`src/rtl/aes_pipe_ctrl.sv`:
```
// aes_pipe_ctrl: two-requester front end for an unrolled AES-128 core.
// Optional issue/stall counters are built when AES_PIPE_CTRL_STATS_EN is defined.
module aes_pipe_ctrl #(
  parameter int LATENCY    = 10,
  parameter int OBUF_DEPTH = 4
) (
  input  logic         clk,
  input  logic         rst,
  input  logic         req0_valid,
  output logic         req0_ready,
  input  logic [127:0] req0_data,
  input  logic [127:0] req0_key,
  input  logic         req1_valid,
  output logic         req1_ready,
  input  logic [127:0] req1_data,
  input  logic [127:0] req1_key,
  output logic [127:0] c_datain,
  output logic [127:0] c_key,
  input  logic [127:0] c_dataout,
  output logic         rsp_valid,
  input  logic         rsp_ready,
  output logic [127:0] rsp_data,
  output logic         rsp_id,
  input  logic         drain_req,
  output logic         drained,
`ifdef AES_PIPE_CTRL_STATS_EN
  output logic [15:0]  issue_cnt,
  output logic [15:0]  stall_cnt,
`endif
  output logic         busy
);

  localparam int AW = $clog2(OBUF_DEPTH);
  localparam int CW = AW + 1;
  localparam logic [CW:0] LIM = (CW+1)'(OBUF_DEPTH);

  localparam logic [1:0] S_IDLE   = 2'd0;
  localparam logic [1:0] S_ACTIVE = 2'd1;
  localparam logic [1:0] S_DRAIN  = 2'd2;

  logic [1:0]         r_state;
  logic [1:0]         w_state_nx;
  logic               r_last;
  logic               r_iss_v;
  logic               r_iss_id;
  logic [LATENCY-1:0] r_sr_v;
  logic [LATENCY-1:0] r_sr_id;
  logic [CW-1:0]      r_inflight;
  logic [CW-1:0]      r_count;
  logic [AW-1:0]      r_wr_ptr;
  logic [AW-1:0]      r_rd_ptr;
  logic [127:0]       r_mem_data [OBUF_DEPTH];
  logic [OBUF_DEPTH-1:0] r_mem_id;

  logic        w_sum_ok;
  logic [CW:0] w_sum;
  logic        w_can;
  logic        w_pick1;
  logic        w_xfer;
  logic        w_wr;
  logic        w_pop;
  logic        w_empty;

  // Credits count blocks in the cipher plus blocks parked in the obuf,
  // so a write can never find the obuf full.
  assign w_sum    = {1'b0, r_inflight} + {1'b0, r_count};
  assign w_sum_ok = (w_sum < LIM);
  assign w_can    = !rst && (r_state != S_DRAIN) && w_sum_ok;

  assign w_pick1    = req1_valid && (!req0_valid || !r_last);
  assign req0_ready = w_can && req0_valid && !w_pick1;
  assign req1_ready = w_can && w_pick1;
  assign w_xfer     = req0_ready || req1_ready;

  assign w_wr      = r_sr_v[LATENCY-1];
  assign rsp_valid = (r_count != '0);
  assign w_pop     = rsp_valid && rsp_ready;
  assign rsp_data  = r_mem_data[r_rd_ptr];
  assign rsp_id    = r_mem_id[r_rd_ptr];

  assign w_empty = (r_inflight == '0) && (r_count == '0);
  assign busy    = !w_empty;
  assign drained = (r_state == S_DRAIN) && w_empty;

  always_comb begin
    w_state_nx = r_state;
    if (drain_req) begin
      w_state_nx = S_DRAIN;
    end else begin
      case (r_state)
        S_IDLE:   if (w_xfer) w_state_nx = S_ACTIVE;
        S_ACTIVE: if (w_empty && !w_xfer) w_state_nx = S_IDLE;
        S_DRAIN:  if (w_empty) w_state_nx = S_IDLE;
        default:  w_state_nx = S_IDLE;
      endcase
    end
  end

  always_ff @(posedge clk) begin
    if (rst) begin
      r_state    <= S_IDLE;
      r_last     <= 1'b1;
      c_datain   <= '0;
      c_key      <= '0;
      r_iss_v    <= 1'b0;
      r_iss_id   <= 1'b0;
      r_sr_v     <= '0;
      r_sr_id    <= '0;
      r_inflight <= '0;
      r_count    <= '0;
      r_wr_ptr   <= '0;
      r_rd_ptr   <= '0;
    end else begin
      r_state <= w_state_nx;
      if (w_xfer) begin
        r_last   <= req1_ready;
        c_datain <= req1_ready ? req1_data : req0_data;
        c_key    <= req1_ready ? req1_key : req0_key;
      end
      // Issue flag marks the cycle the block sits on c_datain.
      r_iss_v    <= w_xfer;
      r_iss_id   <= req1_ready;
      r_sr_v     <= {r_sr_v[LATENCY-2:0], r_iss_v};
      r_sr_id    <= {r_sr_id[LATENCY-2:0], r_iss_id};
      r_inflight <= r_inflight + CW'(w_xfer) - CW'(w_wr);
      r_count    <= r_count + CW'(w_wr) - CW'(w_pop);
      if (w_wr)  r_wr_ptr <= r_wr_ptr + AW'(1);
      if (w_pop) r_rd_ptr <= r_rd_ptr + AW'(1);
    end
  end

  always_ff @(posedge clk) begin
    if (w_wr) begin
      r_mem_data[r_wr_ptr] <= c_dataout;
      r_mem_id[r_wr_ptr]   <= r_sr_id[LATENCY-1];
    end
  end

`ifdef AES_PIPE_CTRL_STATS_EN
  logic [15:0] r_issue_cnt;
  logic [15:0] r_stall_cnt;

  always_ff @(posedge clk) begin
    if (rst) begin
      r_issue_cnt <= '0;
      r_stall_cnt <= '0;
    end else begin
      if (w_xfer) r_issue_cnt <= r_issue_cnt + 16'd1;
      if ((req0_valid || req1_valid) && !w_xfer)
        r_stall_cnt <= r_stall_cnt + 16'd1;
    end
  end

  assign issue_cnt = r_issue_cnt;
  assign stall_cnt = r_stall_cnt;
`endif

endmodule
```
`config.mk`:
```
export PLATFORM = asap7
export DESIGN_NAME = aes_pipe_ctrl
export DESIGN_NICKNAME = d
export VERILOG_FILES = /design/src/rtl/aes_pipe_ctrl.sv
export SDC_FILE = /design/constraint.sdc
export NUM_CORES = 1
export LEC_CHECK = 0
export BUFFER_PORTS_ARGS = -buffer_cell BUFx2_ASAP7_75t_R
export CAP_MARGIN = 20
export CORE_MARGIN = 1
export CORE_UTILIZATION = 50
export CORNER = BC
export DETAILED_ROUTE_END_ITERATION = 16
export PLACE_DENSITY = 0.85
export SETUP_SLACK_MARGIN = 40.0
export SYNTH_ARGS = -nofsm -noshare
export SYNTH_HDL_FRONTEND = slang
export SYNTH_SLANG_ARGS = --single-unit
```
`constraint.sdc`:
```
# times in ps, capacitances in fF
create_clock -name clk -period 270 [get_ports clk]
set_input_delay 0 -clock clk [delete_from_list [all_inputs] [get_ports clk]]
set_output_delay 0 -clock clk [all_outputs]
set_load 3 [all_outputs]
```
# Yosys cells after proc, flatten, opt, wreduce, memory -nomap -nowiden
# Memory sizes are Yosys's and may differ from the RTL's. A register that Yosys moved wholly into a read port is not among the register bits.
# Cells that the tools add are included.
# classes
reduce_logical	26
n_eq_ne	9
bitwise_logic	0
mul	0
addsub	7
n_div	0
n_shift	0
n_lt_le_gt_ge	4
n_mux	16
# ops
cell	n
$mux 128	2
$mux 2	6
$logic_and 1x1->1	11
$ne 3x3->1 const B	3
$ne 2x2->1 const B	4
$add 3x1->3	2
$logic_not 1->1	6
$logic_not 3->1	2
$lt 2x3->1 const B	2
$pmux 2 s3	1
$reduce_and 3->1	2
$sub 3x1->3	2
$add 2x1->2 const B	2
$add 3x3->4	1
$bwmux 4	1
$lt 4x3->1 const B	1
$mux 1	4
$reduce_bool 3->1	1
$bmux 1 s2	1
$demux 1 s2	1
$eq 2x1->1 const B	1
$eq 2x2->1 const B	1
$ge 2x1->1 const B	1
$logic_not 2->1	1
2 further kinds	3
# word_totals
reg_bits	295
memories	1
word_cells	77
rom_bits	0
input_bits	646
mem_bits_rw	512
latch_bits	0
# memory_table
name	depth	width	rd	rd_clocked_by_memory_dff	wr	line_no	rtl
r_mem_data	4	128	1	1	1	52	logic [127:0] r_mem_data [OBUF_DEPTH];

# Depth between registers and ports, before layout
# Gate-level depths: netlist of run 1.
# logic_depth
word_depth	11
ltp_mapped	12
depth_no_buf	10

# Least setup slack after synthesis of run 1
# No wires, ideal clock.
# synth_timing
path_kind	register to register
from	reg r_count[1]
to	reg r_inflight[2]
setup_ps	15.0
stages_incl_launch_ff	12
slack_ps	-33.2
path_buffers	1
period_less_slack_ps	303.2
arrival_time_ps	288.2
cell_sequence	DFFHQNx1 -> AO211x2 -> AND4x2 -> NAND3x2 -> INVx3 -> BUFx2 -> XNOR2x2 -> AND2x2 -> FAx1 -> XNOR2x2 -> XNOR2x2 -> AND2x2
# synth_between
elab_chain_cells	8
# synth_rtl
item	line_no	rtl
from (decl)	49	logic [CW-1:0] r_count;
from (signal assigned)	126	r_count <= r_count + CW'(w_wr) - CW'(w_pop);
$add 3x3->4 *	66	assign w_sum = {1'b0, r_inflight} + {1'b0, r_count};
$lt 4x3->1 *	67	assign w_sum_ok = (w_sum < LIM);
$logic_and 1x1->1 *	68	assign w_can = !rst && (r_state != S_DRAIN) && w_sum_ok;
$logic_and 1x1->1 (2 in series)	71	assign req0_ready = w_can && req0_valid && !w_pick1;
$logic_or 1x1->1 *	73	assign w_xfer = req0_ready || req1_ready;
$add 3x1->3 *	125	r_inflight <= r_inflight + CW'(w_xfer) - CW'(w_wr);
$sub 3x1->3 *	125	
to (signal assigned)	125	
to (decl)	48	logic [CW-1:0] r_inflight;
# Every way passes the cells marked *; elsewhere a longest branch is shown, timed or not.
# A chain may end at the register's enable or synchronous reset.

==> run metrics, run 1 <==
Core Area=around 1100 um^2; worst hold path class=in -> reg; clock-pin slew on the worst setup and hold paths=28 ps; share of cells above drive strength 1=60.7%; max cap viols=0; cell count after placement=around 5,600; CTS Root Cell=BUFx8; pin count of the biggest net entering global routing=between 90 and 100; Avg Cell Area, Syn=approximately 0.12 um^2; PortBufs=slightly above 1,000; initial DRC count=slightly above 2,000; PD cells=between 15,000 and 20,000 nW/um^2; post-place setup slack=approximately 17 ps; R2R depth=7; Vias per Instance=just over 8; Worst setup EP type=primary output; Die W=roughly 35 um; I/O Pins=roughly 1,000; vias in the first global route=~47,000; Yosys warnings=1; Sequential Area=236 um^2; die height=around 35 um; slowest cell on the critical path=OA211x2; Crit path largest cell delay=58 ps; DR WL/cell=approximately 3.4 um; top post-synthesis cells by count=AO21x1 (1,028), DFFHQNx1 (809), NOR2x1 (665); Setup Skew=~11 ps; Pre-antenna DRT Iters=5; GPL Wtd Cong=approximately 0.69; ant diodes=0; worst setup margin=-19.8 ps; count leader, synth=AO21x1; first-pass GRT wire length=~29,000 um; fin nets=~8,600; CTS sink count=between 800 and 900; failing checks=hold timing, slew limit, setup timing; Worst Setup Start Kind=flop; fin crit period=between 200 and 300 ps; filler instances=2,765; Max Fclk=approximately 3.5 GHz; share of synthesized flip-flops with an asynchronous set or reset=0%; number of synthesized register bits=809; multi-input logic area=between 200 and 300 um^2; Cell Count, Final, Fillers Out=just over 8,000; Antenna Nets Post-Route=0; Worst-Margin Slew=between 300 and 400 ps; grt total ovfl=0; Setup violations, final=197; die footprint=1220 um^2; Synth Cell Area=between 500 and 600 um^2; Peak VDD IR=between 0.01 and 0.015 V; Num CTS Buffers=between 40 and 50; static leakage=591 nW; Clock Latency Late Sink=approximately 83 ps; status=complete, but fails checks; CP cell instances=INVx3 -> BUFx12f -> OA211x2 -> AO21x1 -> BUFx3; area leader, netlist=DFFHQNx1; endpoint required time on the critical path=~270 ps; Rel. slew slack=-2.12%; Initial Util=50.5%; Routed WL=28,400 um; CTS Buffer Depth=3; Critical Path AT=slightly below 300 ps; Hold Path Cell Cnt=5; RSZ-0062 raised after global routing=yes; final hold vios=~220; top-area cell type share of the netlist area=~43%; Final Max Tran Viols=26; Synth area leaders=DFFHQNx1 (43%), AO21x1 (17%), NOR2x1 (11%); Area Overhead vs Synth=56.4%; Unique masters post-synth=30; post-detail-place hpwl=about 13,000 um; DR vias=66,500; CP Max Fanout=65; post-synthesis sequential area ratio=43.5%; Min Hold Slack=-30.2 ps; CTS tree=built; DRC viols=0; top_reg_cell synth=DFFHQNx1; Total Routing Usage GR=about a fifth; Syn Inst Count=around 4,500; Worst Setup Path Type=reg -> out; htree depth=2; part of the cycle the worst path needs=107%; Syn Nets=around 5,100; row cnt=between 100 and 150
-- report_power, final --
group	total, mW	internal, mW	switching (mW)
logic	5.87	3.00	2.87
clock network	3.48	1.75	1.73
registers	5.55	5.24	0.314
-- registers in the layout, indices dropped and copies added (netlist names), 3 cells and up, named ones only --
register	count
r_mem_data	512
c_datain	128
c_key	128
r_sr_id	10
r_sr_v	10
r_mem_id	4
r_count	3
r_inflight	3
-- path summary, 6_finish.rpt --
path                  from           end  slack [ps]
min reg2reg      r_sr_v[8]     r_sr_v[9]          25
max reg2reg     r_count[0]     c_key[81]         -10
max                   flop   rsp_data[5]         -20
min          req1_data[61]  c_datain[61]         -30
-- critical path, delay by kind of cell (launching register included) --
| family | cells | cell delay [ps] |
|---|---|---|
| buf+inv | 3 | 45 |
| flops | 1 | 47 |
| compound gates | 2 | 77 |
-- stage by stage --
step | area (um^2) | setup TNS [ps] | total power [mW] | util [%]
after detailed placement | 612 | 0 | 9.64 | 57.0
after global routing | 848 | -1463 | 14.9 | 79.0
after floorplan | 543 | -16.5 | 8.54 | -
final | 848 | -1203 | 14.9 | 79.0
after CTS | 729 | -2.45 | 13.5 | 67.9
after global placement | 612 | 0 | 9.61 | 57.0
-- cells by family (layout without fill, tap and decap cells) --
logic type      count (synthesis)  count (layout)  synth area share, %
compound gates               1679            1679                 29.2
xor+xnor                        8               8                0.237
fa+ha+maj                       2               2               0.0753
buf+inv                       882            4389                 9.39
flops                         809             809                 43.5
simple gates                 1086            1086                 17.6
-- final cells by class --
type | instances | area share (%)
clock inverter | 8 | 0.120
timing repair buffer | 3779 | 35.6
multi-input combinational | 2775 | 30.7
sequential | 809 | 27.8
inverter | 535 | 2.78
tap | 303 | 1.04
clock buffer | 67 | 1.98
-- repair_timing --
action                     in CTS  in global routing
hold endpoints to repair      803                290
cloned                         35                 40
pin swaps                      83                 83
setup endpoints to repair     364                403
hold buffers                 1138               1381
gates resized for setup       269                216
setup buffers                  19                 38
-- metal layers --
layer	up-vias	part of all wire [%]	GRT usage [%]	routed length, um
M1	21300	-	-	-
M5	194	12	9.88	3490
M7	-	0.049	0	14
M3	10100	44	35.6	12500
M2	31700	22	36.7	6180
M4	3108	21	13.5	6070
M6	14	0.42	0	119
-- cell usage in the layout (no fill, tap or decap), drive strengths merged --
cell     instances
AOI21            1
XNOR2            7
OR2              1
AO21          1028
AND4            10
AND3             8
OA22             1
NAND2          136
OA211          129
OR4              1
OAI21            1
OR3              4
AND2           259
DFFHQN         809
FA               2
BUF           3846
OA21           517
CKINVDC          1
XOR2             1
AO22             1
NAND3            2
INV            542
NOR2           665
AO211            1
Note: power is estimated with default switching activity, not from simulation.
==> run 2: changes to the inputs <==
--- a/config.mk
+++ b/config.mk
@@ -13,6 +13,7 @@
 export DETAILED_ROUTE_END_ITERATION = 16
 export PLACE_DENSITY = 0.85
 export SETUP_SLACK_MARGIN = 40.0
+export SKIP_CTS_REPAIR_TIMING = 1
 export SYNTH_ARGS = -nofsm -noshare
 export SYNTH_HDL_FRONTEND = slang
 export SYNTH_SLANG_ARGS = --single-unit
==> run 2 against run 1 <==
Against the previous run: the run still ends with hold timing, slew limit, setup timing unresolved; flip-flop and latch count did not move; setup slack got worse by 34 ps; maximum frequency fell by 11%; routed wire length fell by 29%; first-iteration DRC count fell by 43%; clock power fell by 2%; clock-buffer cell count did not move; highest routed layer unchanged; non-clock buffer count fell by 1426.
==> run metrics, run 2 (synthesis results as in run 1) <==
Sequential Area=236 um^2 (unchanged); fin crit period=324 ps (was 290 ps); CP cell instances=BUFx3 -> BUFx24 -> NAND2x1 -> OA211x2 -> AO21x1 -> BUFx2 (was INVx3 -> BUFx12f -> OA211x2 -> AO21x1 -> BUFx3); status=complete, but fails checks (unchanged); share of cells above drive strength 1=51.3% (was 60.7%); RSZ-0062 raised after global routing=yes (unchanged); part of the cycle the worst path needs=120% (was 107%); CTS Buffer Depth=3 (unchanged); DRC viols=0 (unchanged); max cap viols=0 (unchanged); row cnt=121 (unchanged); vias in the first global route=37,800 (was 47,000); final hold vios=289 (was 224); worst setup margin=-53.8 ps (was -19.8 ps); Critical Path AT=324 ps (was 290 ps); max FFs per register=512 (unchanged); Area Overhead vs Synth=35.3% (was 56.4%); PnR Total Power=13.8 mW (was 14.9 mW); Antenna Nets Post-Route=0 (unchanged); most frequent cells in the layout=BUFx2 (2,155), AO21x1 (1,028), DFFHQNx1 (805) (was BUFx2 (3,453), AO21x1 (1,028), DFFHQNx1 (805)); commonest non-fill, non-tap cell in the layout=BUFx2 (unchanged); CTS tree=built (unchanged); die footprint=1220 um^2 (unchanged); worst hold path class=in -> reg (unchanged); Total Routing Usage GR=15.8% (was 19.2%); endpoint required time on the critical path=270 ps (about the same); Setup violations, final=92 (was 197); slowest cell on the critical path=DFFHQNx3 (was OA211x2); CTS sink count=809 (unchanged); post-detail-place hpwl=13,000 um (unchanged); PD cells=18,800 nW/um^2 (was 17,600 nW/um^2); first-pass GRT wire length=23,600 um (was 28,900 um); Num CTS Buffers=42 (unchanged); Pre-antenna DRT Iters=6 (was 5); Die W=34.9 um (unchanged); Worst Setup Path Type=reg -> out (unchanged); clock-pin slew on the worst setup and hold paths=16 ps (was 28 ps); Biggest register=r_mem_data (unchanged); Peak VDD IR=0.0134 V (was 0.0138 V); Vias per Instance=7.56 (was 8.04); Area after DPL=612 um^2 (unchanged); die height=34.9 um (unchanged); Min Hold Slack=-52.7 ps (was -30.2 ps); CP Max Fanout=104 (was 65); Routed WL=20,300 um (was 28,400 um); Worst Setup Start Kind=flop (unchanged); Final Max Tran Viols=33 (was 26); multi-input logic area=257 um^2 (was 260 um^2); Regs by FF count=r_mem_data (512), c_datain (128), c_key (128) (unchanged); I/O Pins=1,036 (unchanged); Crit path largest cell delay=51 ps (was 58 ps); Rel. slew slack=-3.75% (was -2.12%); Setup Skew=9.71 ps (was 11.1 ps); fin nets=7,164 (was 8,590); grt total ovfl=0 (unchanged); htree depth=2 (unchanged); PortBufs=1,035 (unchanged); GPL Wtd Cong=0.692 (unchanged); filler instances=3,869 (was 2,765); static leakage=505 nW (was 591 nW); Max Fclk=3.09 GHz (was 3.45 GHz); DR vias=51,800 (was 66,500); Clock Latency Late Sink=80 ps (was 83 ps); failing checks=hold timing, slew limit, setup timing (unchanged); Core Area=1070 um^2 (unchanged); Initial Util=50.5% (unchanged); pin count of the biggest net entering global routing=105 (was 94); CTS Root Cell=BUFx8 (unchanged); Worst setup EP type=primary output (unchanged); ant diodes=0 (unchanged); Worst-Margin Slew=332 ps (was 327 ps); Final Cell Area=734 um^2 (was 848 um^2); crit path buf inv count=3 (unchanged); DR WL/cell=2.96 um (was 3.43 um); Top delay family on crit path=buffers and inverters (was compound AO/OA/AOI/OAI gates); initial DRC count=1,160 (was 2,029)
-- run 2: cell types whose count changed in the layout (fill, tap and decap cells not counted), moves of 18 or more --
cell / delta
BUFx2: -1298
NAND2x1: +39
BUFx6f: -18
BUFx3: -80
NAND2x2: -39
BUFx12f: -25
-- run 2: area by class of cell --
type | count | share of cell area, %
clock buffer | 67 | 2.28
clock inverter | 8 | 0.139
inverter | 535 | 3.21
multi-input combinational | 2775 | 35.0
sequential | 809 | 32.1
tap | 303 | 1.20
timing repair buffer | 2353 | 26.0
-- run 2: metal layers --
metal  up-vias  track usage [%]  routed length [um]
M7           -                0                  17
M6          12                0                  86
M5          74             7.71                1740
M4        1197             12.4                4330
M3        5777             27.0                8860
M2       26200             32.3                5220
M1       18500                -                   -
-- run 2: final timing paths --
check / startpoint / end / slack, ps / depth (start not counted)
hold reg to reg: r_sr_v[8] / r_sr_v[9] / 27 / 1
setup reg to reg: r_inflight[1] / c_datain[54] / -2 / 8
setup / recovery: flop / rsp_data[74] / -54 / 6
hold / removal: req1_data[47] / c_datain[47] / -53 / 3
-- run 2: tightest hold or removal path: stages --
cell and delay (ps):
BUFx2 11, AO21x1 14, OA21x2 16
-- run 2: through the flow --
stage / worst slack [ps] / setup TNS [ps] / util [%] / cells
finish: -53.8 / -1731 / 68.3 / 6850
global route: -53.8 / -2541 / 68.3 / 6850
CTS: -21.3 / -1030 / 58.6 / 5625
detailed placement: 17.0 / 0 / 57.0 / 5550
global placement: 18.4 / 0 / 57.0 / 5550
floorplan: -16.5 / -16.5 / - / 4466
-- run 2: power by group --
part / internal [mW] / switching, mW / total [mW]
Clock: 1.75 / 1.66 / 3.41
Sequential: 5.24 / 0.237 / 5.48
Combinational: 2.54 / 2.37 / 4.91
